**src/rtl/button_event_decoder.sv**
```systemverilog
// -----------------------------------------------------------------------------
// button_event_decoder
//
// Purpose:
//   Classifies activations of a debounced, clock-synchronous button level into
//   press/release edges, short press, double press and long press with
//   auto-repeat while the button stays held. All event outputs are registered
//   single-cycle pulses. held_o is a registered level.
//
// Parameters:
//   CNT_W         width of the shared interval counter
//   LONG_CYCLES   hold time (cycles) that qualifies a long press
//   REPEAT_CYCLES auto-repeat period (cycles) after a long press
//   DOUBLE_CYCLES window (cycles) after a release for a second press
//   Every *_CYCLES value must be >= 2 and <= 2**CNT_W - 1.
//
// Ports:
//   clk_i           system clock, all logic on the rising edge
//   rst_ni          asynchronous active-low reset (deassertion synchronised)
//   level_i         debounced button level, 1 = pressed, synchronous to clk_i
//   press_o         pulse on each accepted press
//   release_o       pulse on each release
//   short_press_o   pulse when a single short activation is confirmed
//   double_press_o  pulse when a second short press completes in the window
//   long_press_o    pulse when a hold reaches LONG_CYCLES
//   repeat_tick_o   pulse every REPEAT_CYCLES while held after a long press
//   held_o          high while the decoder is in a pressed state
// -----------------------------------------------------------------------------
module button_event_decoder #(
    parameter int CNT_W         = 24,
    parameter int LONG_CYCLES   = 12_000_000,
    parameter int REPEAT_CYCLES = 3_000_000,
    parameter int DOUBLE_CYCLES = 6_000_000
) (
    input  logic clk_i,
    input  logic rst_ni,
    input  logic level_i,
    output logic press_o,
    output logic release_o,
    output logic short_press_o,
    output logic double_press_o,
    output logic long_press_o,
    output logic repeat_tick_o,
    output logic held_o
);

    typedef enum logic [2:0] {
        ST_IDLE   = 3'd0,
        ST_PRESS1 = 3'd1,
        ST_WAIT2  = 3'd2,
        ST_PRESS2 = 3'd3,
        ST_LONG   = 3'd4
    } state_t;

    // The counter is cleared on entry to a state, so after N cycles in the
    // state it reads N-1 at the deciding edge; compare against N-1 so the
    // registered pulse appears exactly N cycles after entry.
    localparam logic [CNT_W-1:0] LONG_LAST   = CNT_W'(LONG_CYCLES - 1);
    localparam logic [CNT_W-1:0] REPEAT_LAST = CNT_W'(REPEAT_CYCLES - 1);
    localparam logic [CNT_W-1:0] DOUBLE_LAST = CNT_W'(DOUBLE_CYCLES - 1);
    localparam logic [CNT_W-1:0] CNT_ONE     = CNT_W'(1);

    // Reset release synchroniser: assertion is immediate, release takes two
    // clock edges before the decoder starts sampling.
    logic [1:0] rst_sync_q;
    logic       run;

    always_ff @(posedge clk_i or negedge rst_ni) begin
        if (!rst_ni) begin
            rst_sync_q <= 2'b00;
        end else begin
            rst_sync_q <= {rst_sync_q[0], 1'b1};
        end
    end

    assign run = rst_sync_q[1];

    // State and registered outputs
    state_t           state_q, state_d;
    logic [CNT_W-1:0] cnt_q, cnt_d;
    logic             prev_q, prev_d;
    logic             press_q, press_d;
    logic             release_q, release_d;
    logic             short_q, short_d;
    logic             double_q, double_d;
    logic             long_q, long_d;
    logic             tick_q, tick_d;
    logic             held_q, held_d;

    logic rise;
    logic fall;

    assign rise = level_i & ~prev_q;
    assign fall = ~level_i & prev_q;

    // Next-state and output decode. In every state an edge is tested before
    // the threshold, so an edge always wins a same-cycle tie.
    always_comb begin
        state_d   = state_q;
        cnt_d     = cnt_q + CNT_ONE;
        prev_d    = level_i;
        press_d   = 1'b0;
        release_d = 1'b0;
        short_d   = 1'b0;
        double_d  = 1'b0;
        long_d    = 1'b0;
        tick_d    = 1'b0;

        case (state_q)
            ST_IDLE: begin
                // No threshold in IDLE: park the counter so it cannot wrap.
                cnt_d = '0;
                if (rise) begin
                    state_d = ST_PRESS1;
                    press_d = 1'b1;
                end
            end
            ST_PRESS1: begin
                if (fall) begin
                    state_d   = ST_WAIT2;
                    release_d = 1'b1;
                end else if (cnt_q == LONG_LAST) begin
                    state_d = ST_LONG;
                    long_d  = 1'b1;
                end
            end
            ST_WAIT2: begin
                if (rise) begin
                    state_d = ST_PRESS2;
                    press_d = 1'b1;
                end else if (cnt_q == DOUBLE_LAST) begin
                    state_d = ST_IDLE;
                    short_d = 1'b1;
                end
            end
            ST_PRESS2: begin
                if (fall) begin
                    state_d   = ST_IDLE;
                    release_d = 1'b1;
                    double_d  = 1'b1;
                end else if (cnt_q == LONG_LAST) begin
                    state_d = ST_LONG;
                    long_d  = 1'b1;
                end
            end
            ST_LONG: begin
                if (fall) begin
                    state_d   = ST_IDLE;
                    release_d = 1'b1;
                end else if (cnt_q == REPEAT_LAST) begin
                    // Stay in LONG; restarting the count gives the period.
                    tick_d = 1'b1;
                    cnt_d  = '0;
                end
            end
            default: begin
                state_d = ST_IDLE;
            end
        endcase

        if (state_d != state_q) begin
            cnt_d = '0;
        end

        held_d = (state_d == ST_PRESS1) || (state_d == ST_PRESS2) ||
                 (state_d == ST_LONG);

        // Until the synchronised reset release arrives, hold everything at
        // its reset value; prev stays 0 so a button already held is seen as
        // a rise on the first active edge.
        if (!run) begin
            state_d   = ST_IDLE;
            cnt_d     = '0;
            prev_d    = 1'b0;
            press_d   = 1'b0;
            release_d = 1'b0;
            short_d   = 1'b0;
            double_d  = 1'b0;
            long_d    = 1'b0;
            tick_d    = 1'b0;
            held_d    = 1'b0;
        end
    end

    always_ff @(posedge clk_i or negedge rst_ni) begin
        if (!rst_ni) begin
            state_q   <= ST_IDLE;
            cnt_q     <= '0;
            prev_q    <= 1'b0;
            press_q   <= 1'b0;
            release_q <= 1'b0;
            short_q   <= 1'b0;
            double_q  <= 1'b0;
            long_q    <= 1'b0;
            tick_q    <= 1'b0;
            held_q    <= 1'b0;
        end else begin
            state_q   <= state_d;
            cnt_q     <= cnt_d;
            prev_q    <= prev_d;
            press_q   <= press_d;
            release_q <= release_d;
            short_q   <= short_d;
            double_q  <= double_d;
            long_q    <= long_d;
            tick_q    <= tick_d;
            held_q    <= held_d;
        end
    end

    assign press_o        = press_q;
    assign release_o      = release_q;
    assign short_press_o  = short_q;
    assign double_press_o = double_q;
    assign long_press_o   = long_q;
    assign repeat_tick_o  = tick_q;
    assign held_o         = held_q;

endmodule

```
**config.mk**
```make
export PLATFORM = ihp-sg13g2
export DESIGN_NAME = button_event_decoder
export DESIGN_NICKNAME = d
export VERILOG_FILES = /design/src/rtl/button_event_decoder.sv
export SDC_FILE = /design/constraint.sdc
export NUM_CORES = 1
export LEC_CHECK = 0
export BUFFER_PORTS_ARGS = -buffer_cell sg13g2_buf_2
export CAP_MARGIN = 20
export CORE_ASPECT_RATIO = 0.7
export CORE_UTILIZATION = 60
export DETAILED_ROUTE_END_ITERATION = 8
export PLACE_DENSITY = 0.9
export SKIP_LAST_GASP = 1
export SYNTH_ARGS = -nofsm -noshare
export SYNTH_HDL_FRONTEND = slang
export SYNTH_SLANG_ARGS = --single-unit
```
**constraint.sdc**
```tcl
create_clock -name clk_i -period 1.4 [get_ports clk_i]
set_input_delay 0.14 -clock clk_i [delete_from_list [all_inputs] [get_ports clk_i]]
set_output_delay 0.14 -clock clk_i [all_outputs]
set_load 0.02 [all_outputs]
```
# Word-level counts from Yosys, hierarchy flattened
# Cells that the tools add are included.
# classes
addsub,1
bitwise_logic,4
muxes,36
n_eq_ne,11
reduce_logical,6
# op_table
operator,n
2-to-1 mux 24 bit,4
case mux 24 bit (2 select lines),1
"adder 24 x 1 -> 24 bit, second input constant",1
"== test 24 x 22 -> 1 bit, second input constant",1
"== test 24 x 23 -> 1 bit, second input constant",1
"== test 24 bit, second input constant",1
2-to-1 mux 3 bit,8
2-to-1 mux 1 bit,22
case mux 3 bit (5 select lines),1
"== test 3 x 2 -> 1 bit, second input constant",3
"== test 3 x 1 -> 1 bit, second input constant",2
"== test 3 bit, second input constant",2
OR reduction 2 bit,2
logical NOT 3 bit,1
!= test 3 bit,1
OR reduction 3 bit,1
bitwise AND 1 bit,2
logical OR 1 bit,2
NOT 1 bit,2
# word_totals
output_inout_bits,7
ff_bits,37
in_bits,3

# Longest topological paths before layout
# Gate-level depths: netlist of run 1.
# logic_depth
depth_word,8
ltp_mapped,8
ltp_nobuf,5

# Least setup slack after synthesis of run 1
# OpenSTA, ideal clock, no wires.
# synth_path
path_kind,register to register
from,register cnt_q[0]
to,register cnt_q[19]
path_buffers,3
period_less_slack_ns,1.175
path_slack_ns,0.225
arrival_ns,1.052
path_stages_with_launch,9
cell_sequence,dfrbpq_1 and4_1 buf_4 and4_1 buf_8 buf_16 nand4_1 xnor2_1 a21oi_1
# synth_via
elab_chain_cells,7
elab_cells_between_ends,16
# synth_lines
element,line,rtl
start: declaration,80,"logic [CNT_W-1:0] cnt_q, cnt_d;"
start signal: assignment,199,cnt_q <= cnt_d;
branches (longest 5 deep; another with adder 24 x 1 -> 24 bit),-,
2-to-1 mux 24 bit *,161,if (state_d != state_q) begin
2-to-1 mux 24 bit *,171,if (!run) begin
via cnt_d[19],80,
# Mark *: on every way through the listed nets, which the timed path passes.

# Worst setup path after layout of run 1
# layout_path
from,register cnt_q[21]
to,register cnt_q[18]
# layout_via
elab_chain_cells,7
elab_cells_between_ends,15
# layout_lines
element,line,rtl
== test 24 bit or == test 24 x 23 -> 1 bit (tied branches),"122, 141, 131",
2-to-1 mux 3 bit (on tied branches),"122, 141, 131",
2-to-1 mux 3 bit (on tied branches),"137, 119, 128",
case mux 3 bit (5 select lines),109,case (state_q)
!= test 3 bit,161,
2-to-1 mux 24 bit *,161,
2-to-1 mux 24 bit *,171,
via cnt_d[18],80,
# The timed path passes the listed nets; every way through them passes the cells marked *.

==> results of run 1 <==
worst max-delay path by stage:
stage,to,startpoint,slack (ps)
global placement,cnt_q[17],cnt_q[0],110
global route,cnt_q[23],cnt_q[9],-30
detailed placement,cnt_q[23],cnt_q[0],30
floorplan,cnt_q[19],cnt_q[0],220
finish,cnt_q[18],cnt_q[21],70
CTS,cnt_q[23],cnt_q[0],20
synth_stat cells, types with 2 or more instances:
master     n
dfrbpq_1  37
inv_1      8
a22oi_1    2
buf_2      2
nand2_1   15
nor4_1     9
buf_4      2
nand4_1   14
and3_1     2
a21oi_1   25
and4_1     7
xnor2_1    7
and2_1     8
xor2_1    16
nand3_1   14
nor2b_1    7
o21ai_1    3
nor3_1     2
nor2_1     8
or4_1      4
nand2b_1   4
buf_8      6
layer usage:
metal / part of all wire (%) / up-vias
Metal2: 51 / 781
Metal4: 3.5 / 0
Metal1: - / 856
Metal3: 45 / 57
Metal5: 0 / -
stage by stage:
step,total power (W),area (um^2),std cells
floorplan,0.00150,3670,207
global placement,0.00153,3740,233
detailed placement,0.00153,3740,233
CTS,0.00201,3890,245
global route,0.00206,3960,252
finish,0.00200,3960,252
kinds of logic after synthesis:
| logic type | Yosys count | share of synthesized area, % |
|---|---|---|
| other | 1 | 0.198 |
| AOI/OAI and AO/OA | 30 | 7.52 |
| buffers and inverters | 19 | 7.57 |
| and+or+nand+nor | 97 | 26.1 |
| xor gates and xnor gates | 23 | 9.11 |
| DFF | 37 | 49.5 |
cell type report:
| class | instances | area share [%] |
|---|---|---|
| tie | 1 | 0.183 |
| inverter | 8 | 1.10 |
| sequential | 37 | 45.8 |
| timing repair buffer | 44 | 9.12 |
| clock inverter | 3 | 0.413 |
| clock buffer | 9 | 3.30 |
| multi-input combinational | 150 | 40.1 |
worst max-delay path: cells and delay by family, from the launching register on:
kind	cells	cell delay [ps]
buffers and inverters	1	170
AND/OR/NAND/NOR	4	700
AO/OA/AOI/OAI	1	90
flip-flops	1	240
repair_timing:
action                                 in CTS  in global routing
gates resized for setup                     0                  5
endpoints found under the hold margin       0                  0
setup endpoints to repair                   0                 19
setup buffers                               0                  7
where the power goes:
| part | internal (W) | total (W) | switching [W] |
|---|---|---|---|
| clock | 0.000242 | 0.000488 | 0.000246 |
| sequential | 0.00144 | 0.00145 | 0.00000881 |
| combinational | 0.0000214 | 0.0000638 | 0.0000423 |
==> summary.txt, run 1 <==
CTS
  • Clk buf depth: 2
  • CTS root buffer: buf_4
  • CTS Hold Buffers Added: 0
  • CTS Buf Count: 9
  • Worst-Skew Late Latency: 230 ps
  • Clk slew on worst S/H paths: 40 ps
  • CTS tree: built
  • Clock Sinks: 37
  • H-tree depth: 3

STA
  • RSZ-0062 raised after global routing: yes
  • Clk_skew: 7.40 ps
  • Minimum setup slack in the final design: 70.4 ps
  • Relative slew slack: 88.2%
  • Final min period: 1330 ps
  • Hold Slack: 87.2 ps
  • Final-report setup violation count: 0
  • Fin. max-slew vios: 0
  • Setup TNS: 0 ps
  • Final Hold Viols: 0
  • Worst Tran Pin Value: 296 ps
  • FMAX: 0.752 GHz
  • Final worst-path cycle share: 95.0%
  • Max-fanout violation count: 0

Final layout
  • Fillers: 275
  • Most frequent cells in the layout: dfrbpq_1, buf_1, a21oi_1, xor2_1, nand2_1
  • Final Util: 70.3%
  • Regs by FF count: cnt_q: 24 flops, state_q: 3 flops, rst_sync_q: 2 flops
  • Layout cell share with drive strength beyond 1: 11.5%
  • Nets: 254
  • Diodes inserted: 0
  • Most common cell after layout, fill and taps aside: dfrbpq_1
  • Sequential Area: 0.00181 mm^2
  • Reg with most FFs: cnt_q
  • Area growth, synth to finish: 7.97%
  • Largest register FFs: 24
  • Multi-input gate area: 0.00159 mm^2

Yosys
  • Seq/Total Area, Yosys: 49.5%
  • Largest area contributor in the netlist: dfrbpq_1
  • Synth unique cells: 27
  • Mapped Nets: 210
  • Synth Instances: 207
  • Synth Cell Area: 0.00367 mm^2
  • Top cells by area, synth: dfrbpq_1, xor2_1, a21oi_1, nand4_1, buf_8
  • Synth top area share: 49.5%
  • Syn. warnings: 1
  • Syn_area_per_cell: 17.7 um^2
  • Main flop type after synthesis: dfrbpq_1
  • Synth Register Bits: 37

Global route
  • Vias in the first global route: 1701
  • Largest net degree at the start of global routing: 9
  • Grt total ovfl: 0
  • First-pass GRT wire length: 10400 um
  • GR Util Metal2: 18.5%
  • Initial antenna violation count: 0
  • Metal4 Use GR: 0.722%
  • Gr usage total: 7.60%
  • Metal3 GRT Util: 12.1%
  • GRT Max-Usage Layer: Metal2

Detailed routing
  • Post-DRT Antenna Nets: 0
  • Number of remaining DRC errors: 0
  • Wire length per cell: 25.2 um
  • Drt total wl: 6360 um
  • WL Metal2: 3260 um
  • Via count: 1694
  • Metal3 WL: 2880 um
  • DRT Pass-1 Iters: 4
  • Vias per cell: 6.72
  • DRT iter0 DRCs: 219
  • Metal4 WL: 220 um

Setup path
  • Cells along the critical path: and4_1, nand4_1, or3_1, nand3_1, buf_1, a21oi_1
  • Worst-case reg-to-reg path depth: 6
  • Critical Path Sink Type: register
  • Worst path required time: 1500 ps
  • Flop-to-flop setup slack: 70 ps
  • Critical Path Fanout Max: 6
  • R2R Path End: cnt_q[18]
  • Crit path DAT: 1430 ps
  • Max incr delay on CP: 240 ps
  • Worst R2R Start: cnt_q[21]
  • Crit Path Category: reg -> reg
  • Worst Setup Start Kind: register
  • Slowest CP cell: dfrbpq_1

Min path
  • Hold Crit Class: in -> reg
  • WHS Endpoint: prev_q
  • Hold depth: 2
  • Hold path start: level_i

Floorplanning
  • Tapcells: 0
  • Rows: 16
  • Core Region: 0.00563 mm^2
  • Num ports: 10
  • Die height: 100 um
  • Die area: 0.0129 mm^2
  • Chip Width: 128 um
  • Initial core utilization: 65.1%

Flow run
  • Max Cap Viol: 0

Placement
  • Post-place setup slack: 29.0 ps
  • Routability Congestion: 0.458
  • Post-DP HPWL: 4700 um
  • Port bufs: 9

Power
  • Pwr/cell area: 506 mW/mm^2
  • Peak VDD IR: 4.56 mV
  • Leak: 121 nW

Outcome
  • Run status: complete, no violations
Power figures use the tool's default switching activity.
==> run 2, diff against run 1 <==
- ABC_AREA: not set -> 1
- CORE_UTILIZATION: 60 -> 59
- PLACE_DENSITY: 0.9 -> 0.89
==> summary.txt, run 2 <==
CTS
  • Clk buf depth: 2 (unchanged)
  • H-tree depth: 3 (unchanged)
  • Clock Sinks: 37 (unchanged)
  • CTS Buf Count: 9 (unchanged)
  • CTS tree: built
  • Worst-Skew Late Latency: 220 ps (about the same)
  • CTS root buffer: buf_4
  • Clk slew on worst S/H paths: 50 ps (about the same)
  • CTS Hold Buffers Added: 0 (unchanged)

Power
  • Switching Fraction: 15.3% (+0.46 points)
  • Flop pwr share: 69.9% (-2.5 points)
  • Peak VDD IR: 4.03 mV (-12%)
  • Pwr/cell area: 517 mW/mm^2 (+2.2%)
  • Clk pwr share: 25.0% (+0.6 points)
  • Sw Pwr: 0.000319 W (+7.1%)
  • Part of the power in combinational logic: 5.1% (+1.9 points)
  • Leak: 104 nW (-14%)
  • Cell-internal power: 0.00176 W (+3.3%)

Yosys
  • Syn_area_per_cell: 14.9 um^2 (-16%)
  • Largest area contributor in the netlist: dfrbpq_1
  • Synth top area share: 54.2% (+4.7 points)
  • Seq/Total Area, Yosys: 54.2% (+4.7 points)
  • Top cells by area, synth: dfrbpq_1, nand2_1, nor2_1, inv_1, nor3_1
  • Most common cell in the netlist: nand2_1
  • Synth Register Bits: 37 (unchanged)
  • Mapped Nets: 228 (+8.6%)
  • Synth unique cells: 19 (-30%)
  • Syn. warnings: 1 (unchanged)
  • Main flop type after synthesis: dfrbpq_1
  • Synth Instances: 225 (+8.7%)
  • Synth Cell Area: 0.00334 mm^2 (-8.8%)
  • Commonest cells post-synth: nand2_1, dfrbpq_1, inv_1

Floorplanning
  • Initial core utilization: 61.9% (-3.1 points)
  • Num ports: 10 (unchanged)
  • Die area: 0.0122 mm^2 (-5.0%)
  • Tapcells: 0 (unchanged)
  • Rows: 16 (unchanged)
  • Core Region: 0.00540 mm^2 (-4.1%)
  • Chip Width: 125 um (-2.7%)
  • Die height: 98.0 um (-2.4%)

Detailed routing
  • DRT Pass-1 Iters: 4 (unchanged)
  • DR top layer: Metal4
  • Number of remaining DRC errors: 0 (unchanged)
  • Metal4 WL: 211 um (-4.1%)
  • Vias per cell: 5.80 (-14%)
  • WL Metal2: 3160 um (-3.2%)
  • Via count: 1666 (-1.7%)
  • Metal3 WL: 2520 um (-13%)
  • DRT iter0 DRCs: 159 (-27%)
  • Post-DRT Antenna Nets: 0 (unchanged)
  • Drt total wl: 5890 um (-7.5%)
  • Wire length per cell: 20.5 um (-19%)

Min path
  • Hold Crit Class: in -> reg

STA
  • Final Hold Viols: 0 (unchanged)
  • Fin. max-slew vios: 0 (unchanged)
  • Final min period: 1450 ps (+121 ps)
  • Relative slew slack: 90.8% (+2.6 points)
  • Clk_skew: 8.79 ps (+1.39 ps)
  • Minimum setup slack in the final design: -50.8 ps (-121 ps)
  • Setup TNS: -398 ps (-398 ps)
  • FMAX: 0.689 GHz (-8.4%)
  • Final-report setup violation count: 14 (+14)
  • Worst Tran Pin Value: 231 ps (-65.4 ps)
  • Final worst-path cycle share: 104% (+8.7 points)
  • RSZ-0062 raised after global routing: yes
  • Max-fanout violation count: 0 (unchanged)

Placement
  • Post-place setup slack: -68.2 ps (-97.2 ps)
  • Port bufs: 9 (unchanged)
  • Placed insts: 263 (+13%)
  • Post-DP HPWL: 4170 um (-11%)
  • Routability Congestion: 0.453 (-1.1%)

Outcome
  • Failing checks: negative setup slack
  • Run status: finished, violations left

Global route
  • Initial antenna violation count: 0 (unchanged)
  • Gr usage total: 7.00% (-0.60 points)
  • Grt total ovfl: 0 (unchanged)
  • Largest net degree at the start of global routing: 9 (unchanged)
  • Vias in the first global route: 1600 (-5.9%)
  • First-pass GRT wire length: 9430 um (-9.7%)

Final layout
  • Most common cell after layout, fill and taps aside: inv_1
  • Reg with most FFs: cnt_q
  • Largest register FFs: 24 (unchanged)
  • Area growth, synth to finish: 20.3%
  • Most frequent cells in the layout: inv_1, nand2_1, dfrbpq_1, buf_1, nor2_1
  • Diodes inserted: 0 (unchanged)
  • Finished Layout Cells: 287 (+14%)
  • Regs by FF count: cnt_q: 24 flops, state_q: 3 flops, rst_sync_q: 2 flops
  • Nets: 285 (+12%)
  • Layout cell share with drive strength beyond 1: 20.6% (+9.0 points)
  • Fillers: 245 (-11%)

Setup path
  • Critical Path Fanout Max: 4 (-2)
  • Cell mode on critical path: nand2_2
  • Slowest CP cell: dfrbpq_2
  • Cells along the critical path: nand2_2, nor3_2, nand3_1, nor2_2, nand2_2, nand2_2, nand2_2, o21ai_1, nand2_1, nor2_2, nand2_2, buf_8, a21oi_2
  • Worst Setup Start Kind: register
  • Crit path DAT: 1550 ps (+120 ps)
  • Critical Path Sink Type: register
  • Crit Path Category: reg -> reg
  • Max incr delay on CP: 190 ps (-50 ps)
  • WP buf/inv: 1 (unchanged)
  • Worst path required time: 1500 ps (about the same)
  • Top delay family on crit path: simple AND/OR/NAND/NOR gates

Flow run
  • Max Cap Viol: 0 (unchanged)
==> run 2: through the flow <==
| stage | area [um^2] | hold WS, ps | utilization (%) | power, W |
|---|---|---|---|---|
| after floorplan | 3350 | 184 | - | 0.00152 |
| after global placement | 3660 | 185 | 67.8 | 0.00156 |
| after detailed placement | 3660 | 184 | 67.8 | 0.00156 |
| after CTS | 3910 | 69.0 | 72.5 | 0.00208 |
| after global routing | 4020 | 57.7 | 74.5 | 0.00215 |
| final | 4020 | 77.8 | 74.5 | 0.00208 |
==> run 2: metal layers <==
| layer | vias up | GRT usage [%] |
|---|---|---|
| Metal1 | 867 | - |
| Metal2 | 747 | 18.2 |
| Metal3 | 52 | 10.9 |
| Metal4 | 0 | 0 |
| Metal5 | - | 0 |
==> run 2: layout make-up <==
cell class	count	area [um^2]	area share, %
Timing Repair Buffer	47	408	10.1
Clock inverter	3	16.3	0.406
Tie cell	1	7.26	0.180
Sequential cell	37	1820	45.1
Clock buffer	13	160	3.97
Inverter	37	207	5.14
Multi-Input combinational cell	149	1410	35.0
==> run 2: what timing repair did <==
item,in CTS,in global routing
setup endpoints to repair,20,24
pin swaps,3,9
setup buffers,4,4
resized for setup,7,18
==> run 2: final timing paths <==
| kind | from | end | slack [ps] | cells after the start |
|---|---|---|---|---|
| setup / recovery | cnt_q[0] | cnt_q[18] | -50 | 13 |
| hold reg to reg | rst_sync_q[0] | rst_sync_q[1] | 200 | 0 |
| hold / removal | level_i | prev_q | 80 | 3 |
| max in group asynchronous | rst_ni | cnt_q[6] | 800 | 3 |
| min in group asynchronous | rst_ni | rst_sync_q[0] | 160 | 1 |
| setup reg to reg | cnt_q[0] | cnt_q[18] | -50 | 13 |
==> run 2: power groups by stage <==
stage	Combinational, W	Sequential (W)	Clock [W]
global route	0.000117	0.00145	0.000580
global placement	0.0000903	0.00147	0
floorplan	0.0000423	0.00147	0
finish	0.000106	0.00145	0.000519
CTS	0.0000926	0.00145	0.000530
detailed placement	0.0000915	0.00147	0
==> run 2: worst register-to-register path, stage by stage (launching register included) <==
cell	delay, ps
dfrbpq_2	190
nand2_2	60
nor3_2	130
nand3_1	150
nor2_2	110
nand2_2	70
nand2_2	40
nand2_2	40
o21ai_1	50
nand2_1	90
nor2_2	110
nand2_2	130
buf_8	120
a21oi_2	60
==> run 2: cells by family (layout without fill, tap and decap cells) <==
logic type | Yosys count | in the layout | synth area share [%]
other | 1 | 1 | 0.217
AO/OA/AOI/OAI | 16 | 16 | 4.34
buffers and inverters | 38 | 100 | 6.46
AND/OR/NAND/NOR | 127 | 127 | 32.2
XOR/XNOR | 6 | 6 | 2.60
flip-flops | 37 | 37 | 54.2
==> run 3, diff against run 2 <==
- BUFFER_PORTS_ARGS: -buffer_cell sg13g2_buf_2 -> -buffer_cell sg13g2_buf_4
- SETUP_SLACK_MARGIN: not set -> 0.3
==> summary.txt, run 3 (synthesized netlist as in run 2, its figures left out) <==
Outcome
  • Run status: finished, violations left
  • Failing checks: negative setup slack

Global route
  • Initial antenna violation count: 0 (unchanged)
  • Vias in the first global route: 1738 (+8.6%)
  • Largest net degree at the start of global routing: 9 (unchanged)
  • Gr usage total: 7.53% (+0.53 points)
  • First-pass GRT wire length: 10200 um (+8.0%)
  • Grt total ovfl: 0 (unchanged)

STA
  • Relative slew slack: 89.5% (-1.3 points)
  • Fin. max-slew vios: 0 (unchanged)
  • Minimum setup slack in the final design: -68.7 ps (-17.9 ps)
  • Setup TNS: -219 ps (+179 ps)
  • Final Hold Viols: 0 (unchanged)
  • Max-fanout violation count: 0 (unchanged)
  • FMAX: 0.681 GHz (-1.2%)
  • Worst Tran Pin Value: 263 ps (+32.2 ps)
  • RSZ-0062 raised after global routing: yes
  • Hold Slack: 91.4 ps (+13.5 ps)
  • Clk_skew: 8.18 ps (-0.614 ps)
  • Final-report setup violation count: 7 (-7)
  • Final min period: 1470 ps (+17.9 ps)
  • Final worst-path cycle share: 105% (+1.3 points)

Floorplanning
  • Chip Width: 125 um (unchanged)
  • Die area: 0.0122 mm^2 (unchanged)
  • Initial core utilization: 61.9% (unchanged)
  • Core Region: 0.00540 mm^2 (unchanged)
  • Rows: 16 (unchanged)
  • Num ports: 10 (unchanged)
  • Die height: 98.0 um (unchanged)
  • Tapcells: 0 (unchanged)

Final layout
  • Diodes inserted: 0 (unchanged)
  • Final Util: 82.7% (+8.2 points)
  • Nets: 309 (+8.4%)
  • Area growth, synth to finish: 33.5%
  • Regs by FF count: cnt_q: 24 flops, state_q: 3 flops, rst_sync_q: 2 flops
  • Layout cell share with drive strength beyond 1: 33.8% (+13 points)
  • Largest register FFs: 24 (unchanged)
  • Reg with most FFs: cnt_q
  • Fillers: 175 (-29%)
  • Final Instance Area: 0.00447 mm^2 (+11%)
  • Most frequent cells in the layout: buf_1, inv_1, nand2_1, dfrbpq_1, nor2_1
  • Most common cell after layout, fill and taps aside: buf_1

Setup path
  • Worst Setup Start Kind: register
  • Critical Path Sink Type: register
  • Slowest CP cell: dfrbpq_2
  • Crit Path Category: reg -> reg
  • Flop-to-flop setup slack: -70 ps (-20 ps)
  • Worst path required time: 1500 ps (about the same)
  • Top delay family on crit path: simple AND/OR/NAND/NOR gates
  • Worst R2R Start: cnt_q[0]
  • Critical Path Sink: cnt_q[21]
  • R2R Path End: cnt_q[21]
  • WP buf/inv: 3 (+2)
  • CP Launch Point: cnt_q[0]
  • Critical Path Stages: 11 (-2)
  • Max incr delay on CP: 190 ps (about the same)
  • Worst-case reg-to-reg path depth: 11 (-2)
  • Crit path DAT: 1570 ps (+20 ps)
  • Critical Path Fanout Max: 5 (+1)
  • Cells along the critical path: nand2_2, nor3_2, nand4_1, buf_2, nor3_2, nand3_1, buf_2, nor3_2, buf_2, nand3_1, a21oi_2

Min path
  • Hold Crit Class: in -> reg
  • Hold depth: 3 (unchanged)

CTS
  • CTS root buffer: buf_4
  • H-tree depth: 3 (unchanged)
  • Clk slew on worst S/H paths: 40 ps (about the same)
  • CTS tree: built
  • Clk buf depth: 2 (unchanged)
  • Worst-Skew Late Latency: 220 ps (about the same)
  • Clock Sinks: 37 (unchanged)
  • CTS Buf Count: 9 (unchanged)

Detailed routing
  • DRT iter0 DRCs: 183 (+15%)
  • Post-DRT Antenna Nets: 0 (unchanged)
  • Drt total wl: 6790 um (+15%)
  • Number of remaining DRC errors: 0 (unchanged)
  • Wire length per cell: 21.8 um (+6.5%)
  • Vias per cell: 5.78 (-0.35%)
  • DRT Pass-1 Iters: 4 (unchanged)
  • Via count: 1799 (+8.0%)

Power
  • Pwr/cell area: 472 mW/mm^2 (-8.7%)
  • Leak: 93.2 nW (-11%)
  • Power, Total: 0.00211 W (+1.2%)
  • Peak VDD IR: 3.62 mV (-10%)

Placement
  • Post-DP HPWL: 4270 um (+2.3%)
  • Routability Congestion: 0.457 (+0.77%)
  • Port bufs: 9 (unchanged)
  • DP Area: 0.00370 mm^2 (+1.0%)

Flow run
  • Max Cap Viol: 0 (unchanged)
-- run 3: cell types whose count changed in the layout (fill, tap and decap cells not counted), moves of 8 or more --
cell and delta:
nand2_2 +9, dfrbpq_2 +9, buf_4 +8, buf_1 +19
nand2_1 -9, dfrbpq_1 -9
-- run 3: metal layers --
metal / global-route usage, % / vias to the layer above / wire, um / share of wire, %
Metal1: - / 908 / - / -
Metal2: 19.8 / 804 / 3580 / 53
Metal3: 11.3 / 85 / 2690 / 40
Metal5: 0 / - / 2 / 0.029
Metal4: 0.404 / 2 / 515 / 7.6
-- run 3: worst min-delay path by stage --
stage	startpoint	end	slack (ps)
detailed placement	rst_sync_q[0]	rst_sync_q[1]	190
global route	rst_ni	cnt_q[21]	80
finish	level_i	prev_q	90
CTS	level_i	prev_q	80
floorplan	rst_sync_q[0]	rst_sync_q[1]	180
global placement	rst_sync_q[0]	rst_sync_q[1]	180
-- run 3: power by group --
part           internal (W)  switching (W)  total [W]
logic             0.0000536      0.0000721   0.000126
clock network      0.000274       0.000251   0.000525
registers           0.00145     0.00000779    0.00146
total               0.00178       0.000331    0.00211
-- run 3: cell type report --
| cell class | instances | area, um^2 | share of cell area, % |
|---|---|---|---|
| flip-flops and latches | 37 | 1830 | 41.0 |
| multi-input cells | 149 | 1540 | 34.5 |
| repair buffers | 71 | 693 | 15.5 |
| inverters | 37 | 216 | 4.84 |
| clock buffers | 13 | 160 | 3.58 |
| clock inverters | 3 | 16.3 | 0.366 |
| tie cells | 1 | 7.26 | 0.163 |
-- run 3: stage by stage --
step	setup WS (ps)	std cells
2_1_floorplan	-8.92	225
3_3_place_gp	20.0	263
3_5_place_dp	-27.9	263
4_1_cts	25.0	298
5_1_grt	-151	311
6_report	-68.7	311
-- run 3: worst register-to-register path: cells and delay by family, from the launching register on --
kind	cells	stage delay, ps
compound gates	1	80
buf+inv	3	370
flops	1	190
simple gates	7	710
-- run 3: repair_timing --
item                       CTS  global route
setup endpoints to repair   31            31
pin swaps                   15            26
resized for setup           43            32
setup buffers               19            13
hold endpoints to repair     0             0
hold buffers                 0             0
